===== config.mk =====
export PLATFORM = ihp-sg13g2
export DESIGN_NAME = mini_alu_16bit_div_flat
export DESIGN_NICKNAME = d
export VERILOG_FILES = /design/src/rtl/mini_alu_pkg.sv /design/src/rtl/mini_alu_16bit_div_if.sv /design/src/rtl/mini_alu_div_step.sv /design/src/rtl/mini_alu_16bit_div.sv /design/src/flat_wrapper.sv
export SDC_FILE = /design/constraint.sdc
export NUM_CORES = 1
export LEC_CHECK = 0
export BUFFER_PORTS_ARGS = -buffer_cell sg13g2_buf_2
export CAP_MARGIN = 20
export CORE_ASPECT_RATIO = 0.7
export CORE_MARGIN = 25
export CORE_UTILIZATION = 50
export DETAILED_ROUTE_END_ITERATION = 16
export PLACE_DENSITY_LB_ADDON = 0.1
export SKIP_CTS_REPAIR_TIMING = 1
export SLEW_MARGIN = 0
export SYNTH_ARGS = -nofsm -noshare
export SYNTH_HDL_FRONTEND = slang
export SYNTH_HIERARCHICAL = 1
export SYNTH_SLANG_ARGS = --single-unit

===== constraint.sdc =====
create_clock -name clk -period 1.95 [get_ports clk]
set_clock_uncertainty 0.1 [all_clocks]
set_input_delay 0.195 -clock clk [delete_from_list [all_inputs] [get_ports clk]]
set_output_delay 0.195 -clock clk [all_outputs]
set_load 0.02 [all_outputs]

===== src/rtl/mini_alu_pkg.sv =====
`default_nettype none
// ============================================================================
//  Module   : mini_alu_pkg
//  Brief    : Shared types and constants for the mini ALU sequential divider.
//  Revision : 1.0 - initial release
// ============================================================================
package mini_alu_pkg;

  // Default operand/result width of the ALU datapath.
  localparam int DEF_WIDTH = 16;

  // Width of the iteration counter; holds values 0 .. DEF_WIDTH-1.
  localparam int CNT_WIDTH = $clog2(DEF_WIDTH);

  // Quotient reported when the divisor is zero.
  localparam logic [DEF_WIDTH-1:0] DIV_ZERO_QUOTIENT = '1;

  // Divider control states.
  typedef enum logic [1:0] {
    IDLE = 2'd0,
    RUN  = 2'd1,
    DONE = 2'd2
  } div_state_t;

endpackage
`default_nettype wire


===== src/rtl/mini_alu_16bit_div_if.sv =====
`default_nettype none
// ============================================================================
//  Module   : mini_alu_16bit_div_if
//  Brief    : Operand/result bundle and start/busy/valid handshake of the
//             divider. The master drives operands, the slave returns results.
//  Revision : 1.0 - initial release
// ============================================================================
interface mini_alu_16bit_div_if
  import mini_alu_pkg::*;
#(
  parameter int WIDTH = DEF_WIDTH
);
  logic             start;
  logic [WIDTH-1:0] data0;
  logic [WIDTH-1:0] data1;
  logic             busy;
  logic             valid;
  logic [WIDTH-1:0] quotient;
  logic [WIDTH-1:0] remainder;
  logic             div_by_zero;

  modport master (
    output start, data0, data1,
    input  busy, valid, quotient, remainder, div_by_zero
  );

  modport slave (
    input  start, data0, data1,
    output busy, valid, quotient, remainder, div_by_zero
  );
endinterface
`default_nettype wire


===== src/rtl/mini_alu_div_step.sv =====
`default_nettype none
// ============================================================================
//  Module   : mini_alu_div_step
//  Brief    : One combinational restoring-division step: shift the next
//             dividend bit into the partial remainder and conditionally
//             subtract the divisor.
//  Revision : 1.0 - initial release
// ============================================================================
module mini_alu_div_step
  import mini_alu_pkg::*;
#(
  parameter int WIDTH = DEF_WIDTH
) (
  input  logic [WIDTH-1:0] rem_i,
  input  logic             msb_i,
  input  logic [WIDTH-1:0] divisor_i,
  output logic [WIDTH-1:0] rem_o,
  output logic             qbit_o
);

  // The shifted remainder needs one extra bit so the compare cannot overflow.
  logic [WIDTH:0]   w_shift;
  logic [WIDTH-1:0] w_diff;

  assign w_shift = {rem_i, msb_i};
  // Only used when w_shift >= divisor, where the true difference is below
  // the divisor and therefore fits in WIDTH bits.
  assign w_diff  = w_shift[WIDTH-1:0] - divisor_i;
  assign qbit_o  = (w_shift >= {1'b0, divisor_i});
  assign rem_o   = qbit_o ? w_diff : w_shift[WIDTH-1:0];

endmodule
`default_nettype wire


===== src/rtl/mini_alu_16bit_div.sv =====
`default_nettype none
// ============================================================================
//  Module   : mini_alu_16bit_div
//  Brief    : Sequential unsigned restoring divider. One quotient bit per
//             clock, results after WIDTH steps, divide-by-zero short-cut.
//  Revision : 1.0 - initial release
// ============================================================================
module mini_alu_16bit_div
  import mini_alu_pkg::*;
#(
  parameter int WIDTH = DEF_WIDTH
) (
  input  logic                       clk,
  input  logic                       rst,
  mini_alu_16bit_div_if.slave        div_if
);

  localparam int                CW       = $clog2(WIDTH);
  localparam logic [CW-1:0]     LAST_CNT = CW'(WIDTH - 1);

  div_state_t       state_q, state_d;
  logic [CW-1:0]    cnt_q,   cnt_d;
  logic [WIDTH-1:0] dvd_q,   dvd_d;    // dividend in, quotient bits shift in
  logic [WIDTH-1:0] dvs_q,   dvs_d;
  logic [WIDTH-1:0] rem_q,   rem_d;
  logic [WIDTH-1:0] quot_q,  quot_d;
  logic [WIDTH-1:0] remd_q,  remd_d;
  logic             dbz_q,   dbz_d;

  logic [WIDTH-1:0] w_step_rem;
  logic             w_step_qbit;
  logic [WIDTH-1:0] w_dvd_shift;

  mini_alu_div_step #(
    .WIDTH (WIDTH)
  ) u_step (
    .rem_i     (rem_q),
    .msb_i     (dvd_q[WIDTH-1]),
    .divisor_i (dvs_q),
    .rem_o     (w_step_rem),
    .qbit_o    (w_step_qbit)
  );

  assign w_dvd_shift = {dvd_q[WIDTH-2:0], w_step_qbit};

  // Register every piece of state; reset clears the FSM and all datapath.
  always_ff @(posedge clk) begin
    if (rst) begin
      state_q <= IDLE;
      cnt_q   <= '0;
      dvd_q   <= '0;
      dvs_q   <= '0;
      rem_q   <= '0;
      quot_q  <= '0;
      remd_q  <= '0;
      dbz_q   <= 1'b0;
    end else begin
      state_q <= state_d;
      cnt_q   <= cnt_d;
      dvd_q   <= dvd_d;
      dvs_q   <= dvs_d;
      rem_q   <= rem_d;
      quot_q  <= quot_d;
      remd_q  <= remd_d;
      dbz_q   <= dbz_d;
    end
  end

  // Next-state and datapath updates; results only change on a result load.
  always_comb begin
    state_d = state_q;
    cnt_d   = cnt_q;
    dvd_d   = dvd_q;
    dvs_d   = dvs_q;
    rem_d   = rem_q;
    quot_d  = quot_q;
    remd_d  = remd_q;
    dbz_d   = dbz_q;

    case (state_q)
      IDLE, DONE: begin
        state_d = IDLE;
        if (div_if.start) begin
          if (div_if.data1 == '0) begin
            // Zero divisor: skip iteration and report immediately.
            quot_d  = '1;
            remd_d  = div_if.data0;
            dbz_d   = 1'b1;
            state_d = DONE;
          end else begin
            dvd_d   = div_if.data0;
            dvs_d   = div_if.data1;
            rem_d   = '0;
            cnt_d   = '0;
            state_d = RUN;
          end
        end
      end
      RUN: begin
        dvd_d = w_dvd_shift;
        rem_d = w_step_rem;
        cnt_d = cnt_q + CW'(1);
        if (cnt_q == LAST_CNT) begin
          quot_d  = w_dvd_shift;
          remd_d  = w_step_rem;
          dbz_d   = 1'b0;
          state_d = DONE;
        end
      end
      default: state_d = IDLE;
    endcase
  end

  assign div_if.busy        = (state_q == RUN);
  assign div_if.valid       = (state_q == DONE);
  assign div_if.quotient    = quot_q;
  assign div_if.remainder   = remd_q;
  assign div_if.div_by_zero = dbz_q;

endmodule
`default_nettype wire

===== src/flat_wrapper.sv =====
// flat-port wrapper written by rule: the top's interface ports become plain ports
module mini_alu_16bit_div_flat import mini_alu_pkg::*;
#(
  parameter int WIDTH = DEF_WIDTH
)
  (clk, rst, div_if_start, div_if_data0, div_if_data1, div_if_busy, div_if_valid, div_if_quotient, div_if_remainder, div_if_div_by_zero);
  mini_alu_16bit_div_if #(.WIDTH(WIDTH)) div_if_i ();
  input  logic clk;
  input  logic rst;
  input wire logic [$bits(div_if_i.start)-1:0] div_if_start;
  input wire logic [$bits(div_if_i.data0)-1:0] div_if_data0;
  input wire logic [$bits(div_if_i.data1)-1:0] div_if_data1;
  output wire logic [$bits(div_if_i.busy)-1:0] div_if_busy;
  output wire logic [$bits(div_if_i.valid)-1:0] div_if_valid;
  output wire logic [$bits(div_if_i.quotient)-1:0] div_if_quotient;
  output wire logic [$bits(div_if_i.remainder)-1:0] div_if_remainder;
  output wire logic [$bits(div_if_i.div_by_zero)-1:0] div_if_div_by_zero;
  assign div_if_i.start = div_if_start;
  assign div_if_i.data0 = div_if_data0;
  assign div_if_i.data1 = div_if_data1;
  assign div_if_busy = div_if_i.busy;
  assign div_if_valid = div_if_i.valid;
  assign div_if_quotient = div_if_i.quotient;
  assign div_if_remainder = div_if_i.remainder;
  assign div_if_div_by_zero = div_if_i.div_by_zero;
  mini_alu_16bit_div #(.WIDTH(WIDTH)) u_core (.clk(clk), .rst(rst), .div_if(div_if_i));
endmodule

==> results.tsv, run 1 <==
metric	value	unit
r2r_slack	-410	ps
worstSkewPairLatency	300	ps
synth_ff_type	dfrbpq_1	
final_max_slew_viol_count	0	
setup_viol	34	
synthTopCellsByCount	87 x dfrbpq_1, 75 x a21oi_1, 72 x o21ai_1	
worstPathMaxFanout	7	
first_pass_iters	5	
post-route-min-period	2360	ps
synthesis.area	0.00947	sq mm
worst_slew_pin_slew	516	ps
max_freq	424	MHz
fillers	901	
netlist.top_cell.by_area	dfrbpq_1	
rr_endpoint	u_core/div_if.remainder[7]	
tritoncts	done	
postSynthCellCount	622	
switching_power	0.00119	W
slew_headroom	0.794	
first_global_vias	5359	
route.detailed.drc	0	
dp_hpwl	17.1	mm
grt_usage	0.0843	
setup_ws	-406	ps
critPathCaptureType	flip-flop	
p_sw_frac	0.218	
internal_power	0.00429	W
r2r_start	u_core/dvs_q[0]	
leakage	440	nW
seqPwrFrac	0.477	
status	finished with violations	
synth_cell_types	37	
avgSynthCellArea	15.2	sq um
period_share	1.21	
worstPathCellList	nor2b_2, a221oi_1, a21o_1, a221oi_1, buf_2, nor3_2, or4_1, a21oi_2, a221oi_1, nor2_2, buf_8, nor2_2, xnor2_1, nand2_1, a21oi_2, mux2_1	
clock_sinks	87	
path_clk_slew	30	ps
antenna_found_initial	0	
first_iter_violations	319	
yosysWarnings	5	
hold_path.class	in2reg	
start_kind	flip-flop	
hold_end	u_core/dvs_q[9]	
die-area	0.0354	sq mm
cts-htree-levels	4	
synth_seq_cells	87	
drv_cap	0	
rows	30	
synth_top_area_share	0.450	
grt_overflow_total	0	
grt_max_degree	17	
die_y	165	microns
crit_type	reg2reg	
wirelength	22.1	mm
fin_util	0.690	
ant_nets	0	
rsz0062_at_grt	true	
pwr-share-comb	0.180	
peakVddDrop	16500	uV
cp_slowest_cell	or4_1	
violations	fanout limit, setup timing	
worst_ep_arrival_time	2430	ps
grt_pass1_wl	34.6	mm
drive_gt1_frac	0.167	
drv_fanout	1	
clkPwrFrac	0.342	
areaGrowthSynthToFinish	35.2	%
pin_count	70	
cts_max_path_buffers	2	
clockRootBuffer	buf_8	
taps	0	
viasPerCell	5.66	
synth-seq-area-share	0.450	
die_w	214	microns
post_drt_wl_per_cell	23.5	microns
slowest_delay	240	ps
cp_common_cell	a221oi_1	
power_density	428	mW/mm^2
hp-start	div_if_data1[9]	
final_hold_viol_count	0	
cp_data_required_time	2030	ps
cts_buffers	17	
synth_most_common_cell	dfrbpq_1	
finalSetupTns	-11310	ps
synthTopCellsByArea	dfrbpq_1 45%, a21oi_1 7.2%, o21ai_1 6.9%	
min_path_cells	3	
vias	5318	
routabilityCongestion	0.556	
antennaDiodeCount	0	
nNetsFinal	962	
ff2ff_path_depth	16	
io_buffer_count	69	
core_region_area	0.0186	sq mm
start_util	0.510	
final cells by class:
type / count / area [sq um] / area share
timing repair buffer: 245 / 2090 / 0.164
sequential: 87 / 4270 / 0.334
tie: 87 / 631 / 0.0493
multi-input combinational: 440 / 4690 / 0.366
clock buffer: 23 / 793 / 0.0620
inverter: 49 / 270 / 0.0211
clock inverter: 9 / 49.0 / 0.00383
kinds of logic after synthesis:
kind of cell    after synthesis  share of synthesized area
mux                          17                     0.0326
compound gates              196                      0.214
xor+xnor                     27                     0.0414
other cells                   1                   0.000766
simple gates                200                      0.191
flops                        87                      0.450
buf+inv                      94                     0.0701
registers in the layout, summed over array words and instances, names as in the netlist:
register and flops:
u_core/div_if.quotient 16, u_core/div_if.div_by_zero 1, u_core/div_if.remainder 16, u_core/dvd_q 16, u_core/state_q 2, u_core/dvs_q 16, u_core/cnt_q 4, u_core/rem_q 16
power by group through the flow:
stage          combinational, W  sequential (W)  clock (W)
2_1_floorplan          0.000561         0.00265          0
3_3_place_gp           0.000854         0.00263          0
3_5_place_dp           0.000873         0.00264          0
4_1_cts                0.000885         0.00261    0.00191
5_1_grt                 0.00110         0.00263    0.00199
6_report               0.000989         0.00262    0.00188
worst max-delay path: cells and delay by family (launching register included):
kind / cells / cell delay [ps]
buffers and inverters: 2 / 270
multiplexers: 1 / 110
XOR/XNOR: 1 / 80
AND/OR/NAND/NOR: 6 / 720
AO/OA/AOI/OAI: 6 / 760
flip-flops: 1 / 200
how the worst max path moves through the flow:
stage | start | end | slack, ps | cells past startpoint
finish | u_core/dvs_q[0] | u_core/div_if.remainder[7] | -410 | 16
global route | u_core/rem_q[4] | u_core/div_if.remainder[12] | -530 | 18
CTS | u_core/rem_q[4] | u_core/div_if.remainder[7] | -480 | 15
detailed placement | u_core/rem_q[4] | u_core/div_if.remainder[7] | -450 | 15
global placement | u_core/rem_q[4] | u_core/div_if.remainder[10] | -280 | 15
floorplan | u_core/dvs_q[5] | u_core/div_if.remainder[12] | -190 | 15
per-stage QoR:
step	cell area (sq um)	instances	total power, W	hold slack (ps)	setup WS, ps
6_report	12800	940	0.00548	1.86	-406
5_1_grt	12800	940	0.00571	1.68	-534
4_1_cts	12300	918	0.00541	-32.5	-484
3_5_place_dp	11500	886	0.00351	181	-452
3_3_place_gp	11500	886	0.00349	178	-278
2_1_floorplan	10100	708	0.00321	188	-192
cell usage in the layout, fill, tap and decap left out, types with 19 or more instances in the layout:
master	n
a21oi_1	62
a221oi_1	41
and2_1	37
buf_1	156
buf_2	78
dfrbpq_1	82
inv_1	56
nand2_1	44
nand2b_1	19
nor2b_1	21
o21ai_1	72
tiehi	87
xnor2_1	19
metal layers:
layer,track usage,up-vias,wire [microns]
Metal2,0.211,2422,11700
Metal1,-,2758,-
Metal3,0.134,138,9640
Metal4,0.00128,0,739
Metal5,0,-,0
No activity file was read; power rests on OpenSTA's default activity.
==> inputs of run 2 (changes only) <==
Clock period 1.95 ns to 3.05 ns, I/O delays scaled along.
==> results.tsv, run 2 (synthesized netlist as in run 1, its figures left out) <==
metric	value	unit
rr_endpoint	u_core/div_if.remainder[12]	
tritoncts	done	
status	finished with violations	
cp-startpoint	u_core/dvs_q[0]	
ff2ff_path_depth	15	
period_share	0.915	
wl_metal2	10.7	mm
layout_common_cells	87 x dfrbpq_1, 87 x tiehi, 75 x a21oi_1, 72 x o21ai_1, 69 x buf_2	
first_pass_iters	4	
first_global_vias	5002	
pin_count	70	
regArea	0.00426	sq mm
cts_max_path_buffers	2	
taps	0	
finalSetupTns	0	ps
cts-htree-levels	4	
grt_overflow_total	0	
setup_ws	258	ps
grt_usage	0.0793	
vias	4864	
whs	93.3	ps
final_hold_viol_count	0	
clockRootBuffer	buf_8	
grt_pass1_wl	32.5	mm
hold_path.class	in2reg	
drv_fanout	1	
nNetsFinal	844	
rsz0062_at_grt	false	
fillers	985	
ant_nets	0	
viasPerCell	5.96	
max_freq	358	MHz
leakage	497	nW
slew_headroom	0.789	
drive_gt1_frac	0.131	
cts_buffers	17	
path_clk_slew	30	ps
rows	30	
p_total	0.00333	W
crit_type	reg2reg	
wl_metal4	653	microns
cp_data_required_time	3130	ps
first_iter_violations	281	
antenna_found_initial	0	
antennaDiodeCount	0	
r2r_slack	260	ps
core_region_area	0.0186	sq mm
peakVddDrop	7330	uV
grt_max_degree	17	
violations	fanout limit	
multi_input_area	0.00454	sq mm
pre_cts_ws	341	ps
setup_viol	0	
die_y	165	microns
power_density	289	mW/mm^2
wirelength	20.5	mm
route.detailed.drc	0	
post_drt_wl_per_cell	25.1	microns
start_kind	flip-flop	
worstPathMaxFanout	8	
dp_hpwl	16.0	mm
worstSkewPairLatency	300	ps
post-route-min-period	2790	ps
clock_sinks	87	
io_buffer_count	69	
r2r_start	u_core/dvs_q[0]	
final_max_slew_viol_count	0	
worstSetupEndpoint	u_core/div_if.remainder[12]	
dpl.cell_count	788	
areaGrowthSynthToFinish	22.0	%
route.metal3.wl	9.06	mm
die-area	0.0354	sq mm
start_util	0.510	
layoutNonFillerInstCount	816	
critPathCaptureType	flip-flop	
worst_ep_arrival_time	2870	ps
worst_slew_pin_slew	530	ps
die_w	214	microns
drv_cap	0	
routabilityCongestion	0.556	
==> run 2: changes by cell type in the layout (fill, tap and decap cells not counted), moves of 10 or more <==
cell           change
nand2_1           +10
a21oi_2           -13
a21oi_1           +13
buf_1             -98
dlygate4sd3_1     -13
nand2_2           -10
==> run 2: worst min path at each step <==
| stage | start | end | slack (ps) | cells past startpoint |
|---|---|---|---|---|
| floorplan | u_core/dvd_q[0] | u_core/dvd_q[0] | 190 | 2 |
| global placement | u_core/div_if.div_by_zero | u_core/div_if.div_by_zero | 180 | 2 |
| detailed placement | u_core/div_if.div_by_zero | u_core/div_if.div_by_zero | 180 | 2 |
| CTS | div_if_data1[2] | u_core/dvs_q[2] | 80 | 3 |
| global route | div_if_data1[14] | u_core/dvs_q[14] | 80 | 3 |
| finish | div_if_data1[15] | u_core/dvs_q[15] | 90 | 3 |
==> run 2: layer usage <==
metal / part of all wire / global-route usage / vias up
Metal3: 0.44 / 0.126 / 126
Metal2: 0.52 / 0.196 / 2226
Metal1: - / - / 2510
Metal4: 0.032 / 0.00357 / 2
Metal5: 0.000098 / 0 / -
==> run 2: worst max-delay path, cell delays in order, from the launching register on <==
cell	delay, ps
dfrbpq_1	200
nor2b_2	180
a221oi_1	110
a21o_1	160
a221oi_1	320
o21ai_1	180
or4_1	250
a21oi_2	90
a221oi_1	130
nor2_2	220
buf_1	260
nor2_2	80
xor2_1	80
nand2_1	90
a21oi_1	100
mux2_1	120
==> run 2: cell type report <==
class,instances,area share
Timing Repair Buffer,127,0.0907
Sequential cell,87,0.369
Clock inverter,9,0.00424
Inverter,49,0.0231
Clock buffer,17,0.0649
Multi-Input combinational cell,440,0.393
Tie cell,87,0.0547
==> run 2: power breakdown <==
| part | total, W | switching, W | internal (W) |
|---|---|---|---|
| clock | 0.00116 | 0.000371 | 0.000793 |
| combinational | 0.000489 | 0.000292 | 0.000197 |
| sequential | 0.00168 | 0.0000402 | 0.00164 |
==> run 2: stage by stage <==
step | instance area (sq um) | util
after global placement | 10700 | 0.578
after CTS | 11500 | 0.621
after detailed placement | 10700 | 0.578
after global routing | 11500 | 0.622
final | 11500 | 0.622
after floorplan | 10100 | -
==> inputs of run 3 (changes only) <==
Settings changed: CAP_MARGIN 20 to 5, CORE_ASPECT_RATIO 0.7 to unset, SKIP_LAST_GASP set to 1.
==> results.tsv, run 3 (synthesized netlist as in run 1, its figures left out) <==
metric	value	unit
cts_max_path_buffers	2	
dp_hpwl	15.6	mm
grt_max_degree	17	
grt_usage	0.0743	
route.detailed.drc	0	
period_share	0.897	
die_y	188	microns
cts_buffers	17	
io_buffer_count	69	
die-area	0.0352	sq mm
viasPerCell	5.85	
peakVddDrop	2670	uV
setup_viol	0	
dpl.cell_count	788	
internal_power	0.00224	W
post_drt_wl_per_cell	23.8	microns
die_w	188	microns
clock_sinks	87	
worstSkewPairLatency	350	ps
clockRootBuffer	buf_4	
critPathCaptureType	flip-flop	
seqPwrFrac	0.585	
drv_cap	0	
busiest_layer	Metal2	
cts-htree-levels	4	
clkPwrFrac	0.247	
crit_type	reg2reg	
taps	0	
switching_power	0.000626	W
leakage	509	nW
ant_nets	0	
drv_fanout	1	
violations	fanout limit	
first_iter_violations	284	
post-route-min-period	2740	ps
slew_headroom	0.787	
grt_overflow_total	0	
path_clk_slew	40	ps
antenna_found_initial	0	
wirelength	19.4	mm
power_density	256	mW/mm^2
nNetsFinal	842	
worst_slew_pin_slew	535	ps
rsz0062_at_grt	false	
final_max_slew_viol_count	0	
finalSetupTns	0	ps
hold_path.class	in2reg	
p_sw_frac	0.219	
grt_pass1_wl	31.0	mm
layout_common_cells	87 x dfrbpq_1, 87 x tiehi, 75 x a21oi_1, 72 x o21ai_1, 70 x buf_2	
rows	36	
antennaDiodeCount	0	
pin_count	70	
grt.metal4_usage	0.000622	
fillers	1050	
core_region_area	0.0186	sq mm
final_hold_viol_count	0	
pwr-share-comb	0.168	
drive_gt1_frac	0.131	
worstPathMaxFanout	8	
fin_util	0.600	
start_util	0.509	
vias	4758	
first_pass_iters	4	
layoutNonFillerInstCount	814	
status	finished with violations	
first_global_vias	4888	
areaGrowthSynthToFinish	18.0	%
routabilityCongestion	0.563	
cp_data_required_time	3180	ps
use_metal2	0.187	
worst_ep_arrival_time	2860	ps
use_metal3	0.117	
tritoncts	done	
max_freq	365	MHz
start_kind	flip-flop	
-- run 3: layout make-up --
cell class              instances  area (sq um)  share of cell area
tie cells                      87           631              0.0565
flip-flops and latches         87          4260               0.382
clock inverters                 9          49.0             0.00439
clock buffers                  17           392              0.0351
inverters                      49           267              0.0239
multi-input cells             440          4540               0.406
repair buffers                125          1030              0.0926
-- run 3: worst max-delay path: stages (launching register included) --
cell and delay [ps]:
dfrbpq_1 230, inv_1 100, a221oi_1 240, nor2_1 90, a221oi_1 280, o21ai_1 170
or4_1 250, a21oi_2 90, a221oi_1 140, nor2_2 210, buf_1 260, nor2_2 80
xnor2_1 80, nand2_1 100, a21oi_1 90, mux2_1 100
-- run 3: power by group through the flow --
stage          Clock (W)  Sequential, W  Combinational [W]
3_3_place_gp           0        0.00169           0.000469
2_1_floorplan          0        0.00169           0.000358
4_1_cts         0.000728        0.00168           0.000479
5_1_grt         0.000771        0.00168           0.000536
6_report        0.000709        0.00168           0.000480
3_5_place_dp           0        0.00169           0.000476
-- run 3: worst paths after layout --
check	startpoint	end	slack, ps	cells after the start
worst max register to register	u_core/dvs_q[2]	u_core/div_if.remainder[7]	310	15
worst min-delay path	div_if_data1[9]	u_core/dvs_q[9]	40	3
worst max-delay path	u_core/dvs_q[2]	u_core/div_if.remainder[7]	310	15
worst min register to register	u_core/div_if.div_by_zero	u_core/div_if.div_by_zero	190	2
-- run 3: stage by stage --
stage                     power (W)  area [sq um]  hold WS [ps]  worst slack [ps]
after floorplan             0.00205         10100           188               896
after global placement      0.00216         10700           177               507
after detailed placement    0.00217         10700           180               336
after CTS                   0.00288         11200          29.2               318
after global routing        0.00299         11200          20.6              10.2
final                       0.00286         11200          41.5               314
-- run 3: metal layers --
metal | wire [microns] | up-vias
Metal5 | 8 | -
Metal4 | 519 | 2
Metal3 | 8470 | 105
Metal2 | 10400 | 2139
Metal1 | - | 2512
